`src/rtl/wb_vram_arbiter.sv`:
```
// Two-master Wishbone arbiter for the shared VRAM slave: display fetch (port 0) and CPU (port 1).
// Grants are held for the owner's whole cycle; a watchdog aborts transfers the slave never acks.
module wb_vram_arbiter #(
    parameter int TIMEOUT       = 255,
    parameter int TIMEOUT_WIDTH = $clog2(TIMEOUT + 1)
) (
    input  logic        clk,
    input  logic        rst,

    input  logic        wbs0_cyc_i,
    input  logic        wbs0_stb_i,
    input  logic        wbs0_we_i,
    input  logic [31:2] wbs0_addr_i,
    input  logic [2:0]  wbs0_cti_i,
    input  logic [1:0]  wbs0_bte_i,
    input  logic [3:0]  wbs0_sel_i,
    input  logic [31:0] wbs0_data_i,
    output logic [31:0] wbs0_data_o,
    output logic        wbs0_ack_o,
    output logic        wbs0_err_o,

    input  logic        wbs1_cyc_i,
    input  logic        wbs1_stb_i,
    input  logic        wbs1_we_i,
    input  logic [31:2] wbs1_addr_i,
    input  logic [2:0]  wbs1_cti_i,
    input  logic [1:0]  wbs1_bte_i,
    input  logic [3:0]  wbs1_sel_i,
    input  logic [31:0] wbs1_data_i,
    output logic [31:0] wbs1_data_o,
    output logic        wbs1_ack_o,
    output logic        wbs1_err_o,

    output logic        wbm_cyc_o,
    output logic        wbm_stb_o,
    output logic        wbm_we_o,
    output logic [31:2] wbm_addr_o,
    output logic [2:0]  wbm_cti_o,
    output logic [1:0]  wbm_bte_o,
    output logic [3:0]  wbm_sel_o,
    output logic [31:0] wbm_data_o,
    input  logic [31:0] wbm_data_i,
    input  logic        wbm_ack_i,

    output logic        timeout_o
);

    typedef enum logic [1:0] {
        IDLE = 2'd0,
        GNT0 = 2'd1,
        GNT1 = 2'd2
    } state_t;

    localparam logic [TIMEOUT_WIDTH-1:0] WDT_LIMIT = TIMEOUT_WIDTH'(TIMEOUT);

    state_t                   state_q, state_d;
    logic                     last_q, last_d;
    logic                     hold0_q, hold0_d;
    logic                     hold1_q, hold1_d;
    logic                     timeout_q, timeout_d;
    logic [TIMEOUT_WIDTH-1:0] wdt_q, wdt_d;

    logic req0, req1;
    logic owner_cyc;
    logic wdt_expired;
    logic abort;

    // An aborted master stays ineligible until it ends its own cycle.
    assign req0 = wbs0_cyc_i & ~hold0_q;
    assign req1 = wbs1_cyc_i & ~hold1_q;

    assign wbs0_data_o = wbm_data_i;
    assign wbs1_data_o = wbm_data_i;
    assign timeout_o   = timeout_q;

    always_comb begin
        wbm_cyc_o  = 1'b0;
        wbm_stb_o  = 1'b0;
        wbm_we_o   = 1'b0;
        wbm_addr_o = '0;
        wbm_cti_o  = '0;
        wbm_bte_o  = '0;
        wbm_sel_o  = '0;
        wbm_data_o = '0;
        wbs0_ack_o = 1'b0;
        wbs1_ack_o = 1'b0;
        owner_cyc  = 1'b0;
        case (state_q)
            GNT0: begin
                wbm_cyc_o  = wbs0_cyc_i;
                wbm_stb_o  = wbs0_stb_i;
                wbm_we_o   = wbs0_we_i;
                wbm_addr_o = wbs0_addr_i;
                wbm_cti_o  = wbs0_cti_i;
                wbm_bte_o  = wbs0_bte_i;
                wbm_sel_o  = wbs0_sel_i;
                wbm_data_o = wbs0_data_i;
                wbs0_ack_o = wbm_ack_i;
                owner_cyc  = wbs0_cyc_i;
            end
            GNT1: begin
                wbm_cyc_o  = wbs1_cyc_i;
                wbm_stb_o  = wbs1_stb_i;
                wbm_we_o   = wbs1_we_i;
                wbm_addr_o = wbs1_addr_i;
                wbm_cti_o  = wbs1_cti_i;
                wbm_bte_o  = wbs1_bte_i;
                wbm_sel_o  = wbs1_sel_i;
                wbm_data_o = wbs1_data_i;
                wbs1_ack_o = wbm_ack_i;
                owner_cyc  = wbs1_cyc_i;
            end
            default: ;
        endcase
    end

    // A same-cycle ack beats the watchdog.
    assign wdt_expired = (wdt_q == WDT_LIMIT);
    assign abort       = (state_q != IDLE) & owner_cyc & wdt_expired & ~wbm_ack_i;
    assign wbs0_err_o  = abort & (state_q == GNT0);
    assign wbs1_err_o  = abort & (state_q == GNT1);

    always_comb begin
        state_d   = state_q;
        last_d    = last_q;
        hold0_d   = hold0_q & wbs0_cyc_i;
        hold1_d   = hold1_q & wbs1_cyc_i;
        timeout_d = timeout_q | abort;
        wdt_d     = '0;

        case (state_q)
            IDLE: begin
                if (req0 && (!req1 || last_q)) begin
                    state_d = GNT0;
                    last_d  = 1'b0;
                end else if (req1) begin
                    state_d = GNT1;
                    last_d  = 1'b1;
                end
            end
            GNT0: begin
                if (!wbs0_cyc_i) begin
                    state_d = IDLE;
                end else if (abort) begin
                    state_d = IDLE;
                    hold0_d = 1'b1;
                end
            end
            GNT1: begin
                if (!wbs1_cyc_i) begin
                    state_d = IDLE;
                end else if (abort) begin
                    state_d = IDLE;
                    hold1_d = 1'b1;
                end
            end
            default: state_d = IDLE;
        endcase

        // Counter saturates at the limit; the abort always fires there first.
        if ((state_q != IDLE) && (state_d != IDLE) && !wbm_ack_i) begin
            if (wbm_stb_o && !wdt_expired) begin
                wdt_d = wdt_q + 1'b1;
            end else begin
                wdt_d = wdt_q;
            end
        end
    end

    always_ff @(posedge clk) begin
        if (rst) begin
            state_q   <= IDLE;
            last_q    <= 1'b1;
            hold0_q   <= 1'b0;
            hold1_q   <= 1'b0;
            timeout_q <= 1'b0;
            wdt_q     <= '0;
        end else begin
            state_q   <= state_d;
            last_q    <= last_d;
            hold0_q   <= hold0_d;
            hold1_q   <= hold1_d;
            timeout_q <= timeout_d;
            wdt_q     <= wdt_d;
        end
    end

endmodule

```
`config.mk`:
```
export PLATFORM = asap7
export DESIGN_NAME = wb_vram_arbiter
export DESIGN_NICKNAME = d
export VERILOG_FILES = /design/src/rtl/wb_vram_arbiter.sv
export SDC_FILE = /design/constraint.sdc
export NUM_CORES = 1
export LEC_CHECK = 0
export BUFFER_PORTS_ARGS = -buffer_cell BUFx2_ASAP7_75t_R
export CAP_MARGIN = 5
export CORE_MARGIN = 1
export CORE_UTILIZATION = 28
export CORNER = BC
export DETAILED_ROUTE_END_ITERATION = 8
export PLACE_DENSITY = 0.81
export RECOVER_POWER = 100
export SYNTH_ARGS = -nofsm -noshare
export SYNTH_HDL_FRONTEND = slang
export SYNTH_SLANG_ARGS = --single-unit
```
`constraint.sdc`:
```
# times in ps, capacitances in fF
create_clock -name clk -period 190 [get_ports clk]
set_clock_uncertainty 5 [all_clocks]
set_input_delay 19 -clock clk [delete_from_list [all_inputs] [get_ports clk]]
set_output_delay 19 -clock clk [all_outputs]
set_load 1 [all_outputs]
```
==> flow_summary.ini, run 1 <==
[grt]
grt_max_degree = 32
grt.overflow.total = 0
grt_pass1_vias = 3307
grt_pass1_wl_um = 1832
grt_util_all_layers_pct = 10.78

[power_and_ir_drop]
p_leak_nw = 29.39
p_comb_share_pct = 63.3
p_clk_share_pct = 11.8
switchingPower_uw = 146.2
p_int_uw = 319.3
p_seq_share_pct = 25.0
p_sw_share_pct = 31.41
peakVddDrop_mv = 2.653
power.density_nw_per_um2 = 10440

[worst_setup_path]
cp.depth = 5
crit_buf_inv = 1
reg2reg_from = wdt_q[3]$_SDFFE_PP0P_
critical_path.top_delay_family = simple AND/OR/NAND/NOR gates
rr_worst_depth = 6
r2r_end = wdt_q[6]$_SDFFE_PP0P_
cp_max_fo = 3
crit_required_ps = 166
regToRegSetupSlack_ps = -3
setup.worst_path.class = reg2out
arrival_ps = 178
critical-path-slowest-cell = OR5x1
slowest_delay_ps = 41
end_kind = output pin
path_cells = OR5x1 -> NOR2x1 -> OA211x2 -> AND2x4 -> BUFx6f
critPathLaunchType = register

[cells_and_area]
area_growth_pct = 69.42
layout-drive-gt1-share_pct = 72.56
ff_latch_area_sq_um = 4.097
nFillCells = 493
nets = 615
finalInstanceArea_sq_um = 44.59
multi_input_area_sq_um = 16.37
diodes = 0

[drt]
postRouteAntennaNets = 0
drt_wl_total_um = 1336
via_per_inst = 6.630
drt_iter0_drc = 55
remaining_drc_errors = 0
wl_per_cell_um = 2.672
vias = 3315
wl_m2_um = 324
wl_m4_um = 214
first_pass_iters = 3
wl_m3_um = 496

[timing]
period_minus_slack_ps = 201.5
rsz0062_at_grt = yes
setup_slack_ps = -11.52
finalSetupViolCount = 76
max_freq_mhz = 4962
final_max_slew_viol_count = 0
post-route-period-util_pct = 106.1
hold_viol = 0
slew_headroom_pct = 89.17
tightestPinTransition_ps = 34.66

[cts]
numCtsBuffers = 3
cts_root_buf = BUFx2
clkSinkCount = 14
path_clk_slew_ps = 17
cts_tree = done
h-tree-depth = 1
clk_latency_ps = 30
clock_path_buffers = 2

[placement]
place_area_sq_um = 41.35
hpwlAfterDp_um = 1175
portBuffers = 229
pre_cts_slack_ps = 3.371
gp_congestion = 0.6145

[die]
coreArea_sq_um = 91.34
start_util_pct = 28.81
dieArea_sq_um = 136.8
die_w_um = 11.69
rows = 35
io_pins = 326
die_y_um = 11.69

[yosys]
syn_area_sq_um = 26.32
synthCells = 242
synth-seq-cells = 14
synth_cell_types = 22
avgSynthCellArea_sq_um = 0.1087
synth.yosys.seq_area_share_pct = 15.51
syn-num-nets = 425
ys.warnings.count = 1

[outcome]
status = complete, but fails checks
violations = negative setup slack

[hold_path]
min_from = rst
hold_class = in2reg
min_to = state_q[0]$_SDFF_PP0_
hold_path_depth = 3

[job]
max-cap-violations = 0
-- layout by cell type, fill, tap and decap left out, types with 2 or more instances in the layout --
master,instances
BUFx2,211
AO22x1,54
BUFx3,42
AO22x2,18
INVx1,14
DFFHQNx1,13
AND3x1,9
OA211x2,8
NOR2x1,6
BUFx6f,6
OR3x1,5
OA21x2,5
BUFx12f,4
AND2x4,3
OR5x1,3
OAI21x1,3
AND2x2,3
AOI21x1,3
BUFx4f,3
OR2x2,2
OR4x1,2
AO21x1,2
XNOR2x2,2
-- cell type report --
cell class,instances,share of cell area [%]
multi-input cells,134,36.72
flip-flops and latches,14,9.189
clock buffers,3,0.4905
repair buffers,263,47.35
inverters,16,1.668
well taps,70,4.578
-- per-stage QoR --
step	hold slack [ps]	instances	utilization, %	setup TNS [ps]	power (mW)
after global routing	5.737	500	48.81	-889.6	0.4819
final	6.180	500	48.81	-384.8	0.4656
after detailed placement	28.65	483	45.27	0	0.3752
after CTS	5.569	493	46.64	-165.7	0.4320
after global placement	28.69	483	45.27	0	0.3727
after floorplan	10.40	242	-	0	0.2551
-- Yosys cell counts --
library cell   n  share of area (%)
BUFx2         78                 22
OR2x2          2               0.66
INVx1         16                2.7
OA21x2         5                1.9
NOR2x1         6                2.0
OR5x1          3                1.3
AND4x1         1               0.39
OR3x1          5                1.7
OAI21x1        3                1.3
XNOR2x2        2                1.2
NAND2x1        1               0.33
AND2x2         7                2.3
AO22x1        72                 36
OR4x1          2               0.78
AND3x1         9                3.0
AOI221x1       1               0.78
OA211x2        8                3.5
DFFHQNx1      14                 16
NAND3x1        1               0.61
AO21x1         2               0.66
AND4x2         1               0.44
AOI21x1        3                1.3
-- logic make-up (layout without fill, tap and decap cells) --
logic type / after synthesis / after routing / synth area share, %
AOI/OAI and AO/OA: 94 / 94 / 45.48
xor gates and xnor gates: 2 / 2 / 1.219
buffers and inverters: 94 / 282 / 24.27
DFF: 14 / 14 / 15.51
and+or+nand+nor: 38 / 38 / 13.52
-- registers in the layout (all words and copies together) (netlist names) --
signal and cells:
wdt_q 8, state_q 2, hold0_q 1, hold1_q 1, last_q 1, timeout_o 1
-- worst register-to-register path, stage by stage, from the launching register on --
cell      delay, ps
DFFHQNx1         39
OR5x1            41
BUFx3            18
OR3x1            25
AOI21x1          14
AOI21x1          18
OA211x2          33
-- routing by layer --
layer	part of all wire [%]	track usage, %	up-vias
M7	0	0	-
M6	1.4	1.673	0
M5	21	13.06	36
M4	16	6.085	220
M3	37	17.23	305
M2	24	17.36	1538
M1	-	-	1216
-- how the worst max path moves through the flow --
stage | start | to | slack [ps]
floorplan | state_q[0]$_SDFF_PP0_ | wdt_q[5]$_SDFFE_PP0P_ | 0.1
global placement | wdt_q[4]$_SDFFE_PP0P_ | wdt_q[5]$_SDFFE_PP0P_ | 9
detailed placement | wdt_q[4]$_SDFFE_PP0P_ | wdt_q[5]$_SDFFE_PP0P_ | 3
CTS | wdt_q[3]$_SDFFE_PP0P_ | wbs1_err_o | -8
global route | state_q[0]$_SDFF_PP0_ | wbm_addr_o[20] | -16
finish | wdt_q[3]$_SDFFE_PP0P_ | wbs1_err_o | -12
-- power by group through the flow --
stage          Clock [mW]  Combinational (mW)  Sequential (mW)
2_1_floorplan           0               0.134            0.121
3_3_place_gp            0               0.252            0.120
3_5_place_dp            0               0.255            0.120
4_1_cts            0.0546               0.261            0.116
5_1_grt            0.0585               0.307            0.116
6_report           0.0548               0.294            0.116
-- what timing repair did --
item,CTS,global route
endpoints found under the hold margin,2,0
hold buffers,1,0
cloned,0,5
endpoints found under the setup margin,75,79
pin swaps,6,5
resized for setup,12,58
setup buffers,6,2
(Power assumes the default switching activity.)
==> inputs of run 2 (changes only) <==
--- a/config.mk
+++ b/config.mk
@@ -5,13 +5,14 @@
 export SDC_FILE = /design/constraint.sdc
 export NUM_CORES = 1
 export LEC_CHECK = 0
+export ABC_AREA = 1
 export BUFFER_PORTS_ARGS = -buffer_cell BUFx2_ASAP7_75t_R
 export CAP_MARGIN = 5
 export CORE_MARGIN = 1
-export CORE_UTILIZATION = 28
+export CORE_UTILIZATION = 29
 export CORNER = BC
 export DETAILED_ROUTE_END_ITERATION = 8
-export PLACE_DENSITY = 0.81
+export PLACE_DENSITY = 0.82
 export RECOVER_POWER = 100
 export SYNTH_ARGS = -nofsm -noshare
 export SYNTH_HDL_FRONTEND = slang
==> constraint.sdc (replaced) <==
# times in ps, capacitances in fF
create_clock -name clk -period 185 [get_ports clk]
set_clock_uncertainty 5 [all_clocks]
set_input_delay 18.5 -clock clk [delete_from_list [all_inputs] [get_ports clk]]
set_output_delay 18.5 -clock clk [all_outputs]
set_load 1 [all_outputs]
==> run 2 against run 1 <==
  * The flow still finishes with violations (negative setup slack)
  * Area after synthesis up 5.9%
  * Worst hold slack worse by 2.9 ps
  * Clock power up 36%
  * Critical path depth up 1
  * Flip-flop and latch count unchanged
  * Critical path type unchanged
  * Largest power group unchanged
==> flow_summary.ini, run 2 <==
[cells_and_area]
diodes = 0
layout-drive-gt1-share_pct = 69.49
layout_commonest_cell = BUFx2
largest_register_ffs = 8
most-common-layout-cells = 216 x BUFx2, 64 x AO22x1, 45 x BUFx3, 15 x NOR2x1
regMostFlops = wdt_q
nets = 633
area_growth_pct = 68.20
final_util_pct = 49.36
fin_cells = 521
reg_top3 = wdt_q x8, state_q x2
finalInstanceArea_sq_um = 46.89

[drt]
remaining_drc_errors = 0
drt_iter0_drc = 48
wl_per_cell_um = 2.607
wl_m2_um = 320
via_per_inst = 6.332
postRouteAntennaNets = 0
drt_wl_total_um = 1358
vias = 3299
wl_m3_um = 466
wl_m4_um = 212
first_pass_iters = 3

[yosys]
synthCells = 256
yosysMostFrequentCell = BUFx2
ys.warnings.count = 1
syn_area_sq_um = 27.88
synth-main-ff-cell = DFFHQNx1
avgSynthCellArea_sq_um = 0.1089
yosys-top-cells-count = 80 x BUFx2, 73 x AO22x1, 21 x NOR2x1, 15 x NAND2x1
synth.yosys.seq_area_share_pct = 14.64
syn-num-nets = 439
yosys.area.top_type = AO22x1
netlist_top_cells_area = AO22x1 34%, BUFx2 21%, DFFHQNx1 15%
synthArstFlopShare_pct = 0
synth-seq-cells = 14
yosysTopAreaCellShare_pct = 34.36
synth_cell_types = 22

[timing]
rsz0062_at_grt = yes
finalSetupViolCount = 85
setup_slack_ps = -24.19
final_max_slew_viol_count = 0
tightestPinTransition_ps = 43.47
max_freq_mhz = 4780
hold_viol = 0
period_minus_slack_ps = 209.2
slew_headroom_pct = 86.41
post-route-period-util_pct = 113.1

[worst_setup_path]
end_kind = output pin
crit_required_ps = 162
slowest_delay_ps = 55
critPathLaunchType = register
cp_max_fo = 17
critical-path-slowest-cell = DFFHQNx2
crit_buf_inv = 4
path_cells = INVx3 -> NOR2x2 -> BUFx6f -> BUFx12f -> AO22x1 -> BUFx2
arrival_ps = 186
critical_path.top_delay_family = buffers and inverters
setup.worst_path.class = reg2out

[cts]
clock_path_buffers = 2
path_clk_slew_ps = 19
numCtsBuffers = 3
h-tree-depth = 1
clk_latency_ps = 32
cts_root_buf = BUFx2
cts_tree = done
clkSinkCount = 14

[die]
rows = 36
io_pins = 326
start_util_pct = 29.34
dieArea_sq_um = 139.3
coreArea_sq_um = 95.00
die_w_um = 11.80
die_y_um = 11.80

[outcome]
violations = negative setup slack
status = complete, but fails checks

[grt]
grt_pass1_wl_um = 1871
grt_pass1_vias = 3443
grt_util_all_layers_pct = 11.02
grt.overflow.total = 0
grt_max_degree = 34

[placement]
place_area_sq_um = 42.37
hpwlAfterDp_um = 1186
placed_cells = 495
portBuffers = 229
gp_congestion = 0.5590

[job]
max-cap-violations = 0

[power_and_ir_drop]
peakVddDrop_mv = 2.902
p_leak_nw = 30.65
power.density_nw_per_um2 = 10450

[hold_path]
hold_class = in2reg
-- run 2: changes by cell type after synthesis, moves of 5 or more --
cell	before	now
AND3x1	9	3
NAND2x1	1	15
NOR2x1	6	21
OA211x2	8	0
OAI21x1	3	9
OR3x1	5	0
-- run 2: layout make-up --
class | count | area [sq um]
multi-input cells | 145 | 17.67
clock buffers | 4 | 0.3353
repair buffers | 270 | 21.91
inverters | 16 | 0.7727
well taps | 72 | 2.100
fillers | 475 | 48.11
flip-flops and latches | 14 | 4.097
-- run 2: final timing paths --
| kind | slack [ps] | depth (start not counted) | end | from |
|---|---|---|---|---|
| setup / recovery | -24 | 6 | wbm_data_o[7] | state_q[0]$_SDFF_PP0_ |
| hold / removal | 3 | 3 | hold1_q$_SDFF_PP0_ | rst |
| setup reg to reg | -11 | 10 | wdt_q[5]$_SDFFE_PP0P_ | state_q[0]$_SDFF_PP0_ |
| hold reg to reg | 38 | 1 | hold0_q$_SDFF_PP0_ | hold0_q$_SDFF_PP0_ |
-- run 2: kinds of logic after synthesis --
group / share of synthesized area, %
xor+xnor: 2.301
compound gates: 42.00
buf+inv: 24.11
flops: 14.64
simple gates: 16.95
-- run 2: worst register-to-register path: cells and delay by family, from the launching register on --
kind | cells | stage delay, ps
AO/OA/AOI/OAI | 3 | 37
buffers and inverters | 3 | 50
flip-flops | 1 | 53
AND/OR/NAND/NOR | 4 | 45
-- run 2: what timing repair did --
item                                    4_1_cts  5_1_grt
setup buffers                                13        4
hold buffers                                  2        1
gates resized for setup                      27       38
pin swaps                                     7        4
endpoints found under the hold margin         3        1
cloned                                        1        2
endpoints found under the setup margin       84       85
-- run 2: where the power goes --
group	leakage, nW	switching, mW	total [mW]	internal [mW]
logic	28.1	0.112	0.296	0.184
registers	2.32	0.00310	0.120	0.117
clock network	0.217	0.0394	0.0743	0.0349
total	30.7	0.155	0.490	0.335
-- run 2: stage by stage --
step	TNS, ps	total power, mW	worst slack [ps]	hold slack (ps)
2_1_floorplan	-15.76	0.2665	-2.140	9.308
3_3_place_gp	0	0.3724	0.8794	27.55
3_5_place_dp	-24.37	0.3750	-3.870	27.62
4_1_cts	-1442	0.4658	-21.07	0.1978
5_1_grt	-2237	0.5082	-32.22	2.877
6_report	-1685	0.4900	-24.19	3.280
-- run 2: routing by layer --
layer	up-vias	global-route usage [%]	share of wire [%]
M5	32	15.72	26
M6	0	0.6449	0.59
M3	308	17.97	34
M7	-	0	0
M4	215	6.339	16
M2	1517	15.78	24
M1	1227	-	-
==> inputs of run 3 (changes only) <==
--- a/config.mk
+++ b/config.mk
@@ -8,11 +8,11 @@
 export ABC_AREA = 1
 export BUFFER_PORTS_ARGS = -buffer_cell BUFx2_ASAP7_75t_R
 export CAP_MARGIN = 5
-export CORE_MARGIN = 1
-export CORE_UTILIZATION = 29
+export CORE_AREA = 1 1 10.3 10.5
 export CORNER = BC
 export DETAILED_ROUTE_END_ITERATION = 8
-export PLACE_DENSITY = 0.82
+export DIE_AREA = 0 0 11.3 11.5
+export PLACE_DENSITY = 0.87
 export RECOVER_POWER = 100
 export SYNTH_ARGS = -nofsm -noshare
 export SYNTH_HDL_FRONTEND = slang
==> constraint.sdc (replaced) <==
# times in ps, capacitances in fF
create_clock -name clk -period 245 [get_ports clk]
set_clock_uncertainty 5 [all_clocks]
set_input_delay 24.5 -clock clk [delete_from_list [all_inputs] [get_ports clk]]
set_output_delay 24.5 -clock clk [all_outputs]
set_load 1 [all_outputs]
==> run 3 against run 2 <==
  * The run now ends clean
  * Combinational power fell by 38%
  * Sequential power fell by 25%
  * Flip-flop and latch count did not move
  * Wire length fell by 3.8%
  * Design area fell by 12%
  * Clock power fell by 26%
  * Register-to-register slack improved by 39 ps
==> flow_summary.ini, run 3 (synthesized netlist as in run 2, its figures left out) <==
[power_and_ir_drop]
power.density_nw_per_um2 = 7958
peakVddDrop_mv = 1.960
p_leak_nw = 23.24

[placement]
gp_congestion = 0.5953
portBuffers = 229
pre_cts_slack_ps = 39.99
hpwlAfterDp_um = 1182

[timing]
tns_ps = 0
setup_slack_ps = 8.422
rsz0062_at_grt = no
hold_viol = 0
slew_headroom_pct = 70.16
post-route-period-util_pct = 96.56
period_minus_slack_ps = 236.6
finalSetupViolCount = 0
hold_slack_ps = 3.370
final_max_slew_viol_count = 0
tightestPinTransition_ps = 95.49
max_freq_mhz = 4227

[worst_setup_path]
r2r_end = wdt_q[3]$_SDFFE_PP0P_
setup.worst_path.class = reg2out
rr_worst_depth = 9
end_kind = output pin
arrival_ps = 207
regToRegSetupSlack_ps = 28
critPathLaunch = state_q[1]$_SDFF_PP0_
crit_required_ps = 216
crit_path_end = wbm_bte_o[1]
reg2reg_from = wdt_q[0]$_SDFFE_PP0P_
cp_max_fo = 73
critPathLaunchType = register

[grt]
grt.busiest_layer = M2
globalRoutem4Util_pct = 13.20
grt_pass1_wl_um = 1818
grt_pass1_vias = 3124
m2_usage_pct = 18.65
grtUsagem3_pct = 16.54
grt_util_all_layers_pct = 11.45
grt.overflow.total = 0
grt_max_degree = 75

[die]
die_y_um = 11.50
rows = 34
start_util_pct = 32.89
die_w_um = 11.30
coreArea_sq_um = 84.77
dieArea_sq_um = 130.0
io_pins = 326

[drt]
first_pass_iters = 2
postRouteAntennaNets = 0
via_per_inst = 6.441
remaining_drc_errors = 0
vias = 3085
wl_per_cell_um = 2.727
drt_wl_total_um = 1306
drt_iter0_drc = 43

[cells_and_area]
nFillCells = 458
reg_top3 = wdt_q x8, state_q x2
diodes = 0
nets = 595
ff_latch_area_sq_um = 4.112
largest_register_ffs = 8
area_growth_pct = 48.01
most-common-layout-cells = 233 x BUFx2, 73 x AO22x1, 20 x NOR2x1, 16 x NAND2x1, 13 x INVx1
multi_input_area_sq_um = 17.07
final_util_pct = 48.68
layout_commonest_cell = BUFx2
layout-drive-gt1-share_pct = 62.77
regMostFlops = wdt_q

[cts]
h-tree-depth = 1
clock_path_buffers = 2
cts_setup_buffers = 0
clk_latency_ps = 31
path_clk_slew_ps = 19
cts_tree = done
numCtsBuffers = 3
clkSinkCount = 14
cts_root_buf = BUFx2

[outcome]
status = finished clean

[hold_path]
hold_class = in2reg

[job]
max-cap-violations = 0
[run 3: cell types whose count changed in the layout (fill, tap and decap cells not counted), sizes merged]
cell	before	now
BUF	274	236
[run 3: area by class of cell]
type / count / share of cell area, %
multi-input combinational: 145 / 41.38
timing repair buffer: 232 / 41.20
sequential: 14 / 9.965
tap: 68 / 4.806
inverter: 16 / 1.837
clock buffer: 4 / 0.8127
[run 3: power breakdown]
part	switching [mW]	internal [mW]	leakage, nW
logic	0.0749	0.108	20.7
clock network	0.0288	0.0263	0.217
registers	0.00219	0.0882	2.36
[run 3: metal layers]
metal / routed length (um) / vias to the layer above
M1: - / 1151
M2: 320 / 1376
M3: 416 / 309
M4: 346 / 228
M5: 216 / 19
M6: 6 / 2
M7: 0 / -
[run 3: worst min path at each step]
| stage | startpoint | slack [ps] | to | cells past startpoint |
|---|---|---|---|---|
| 6_report | wbs0_cyc_i | 3 | hold0_q$_SDFF_PP0_ | 3 |
| 3_3_place_gp | rst | 34 | hold1_q$_SDFF_PP0_ | 2 |
| 4_1_cts | wbs0_cyc_i | 4 | hold0_q$_SDFF_PP0_ | 3 |
| 2_1_floorplan | rst | 15 | hold0_q$_SDFF_PP0_ | 1 |
| 3_5_place_dp | rst | 34 | hold1_q$_SDFF_PP0_ | 2 |
| 5_1_grt | wbs0_cyc_i | 5 | hold0_q$_SDFF_PP0_ | 3 |
[run 3: what timing repair did]
item,CTS,global route
resized for setup,0,9
hold endpoints to repair,2,0
hold buffers,1,0
setup endpoints to repair,0,74
[run 3: per-stage QoR]
stage | total power [mW] | cell area, sq um | instances
5_1_grt | 0.3400 | 41.26 | 479
4_1_cts | 0.3296 | 41.16 | 479
3_3_place_gp | 0.2747 | 40.75 | 474
3_5_place_dp | 0.2767 | 40.75 | 474
2_1_floorplan | 0.2011 | 27.88 | 256
6_report | 0.3283 | 41.26 | 479
[run 3: worst max-delay path, cell delays in order (launching register included)]
cell and delay, ps:
DFFHQNx1 50, INVx2 14, NOR2x1 11, BUFx4f 29
AO22x1 36, BUFx2 15
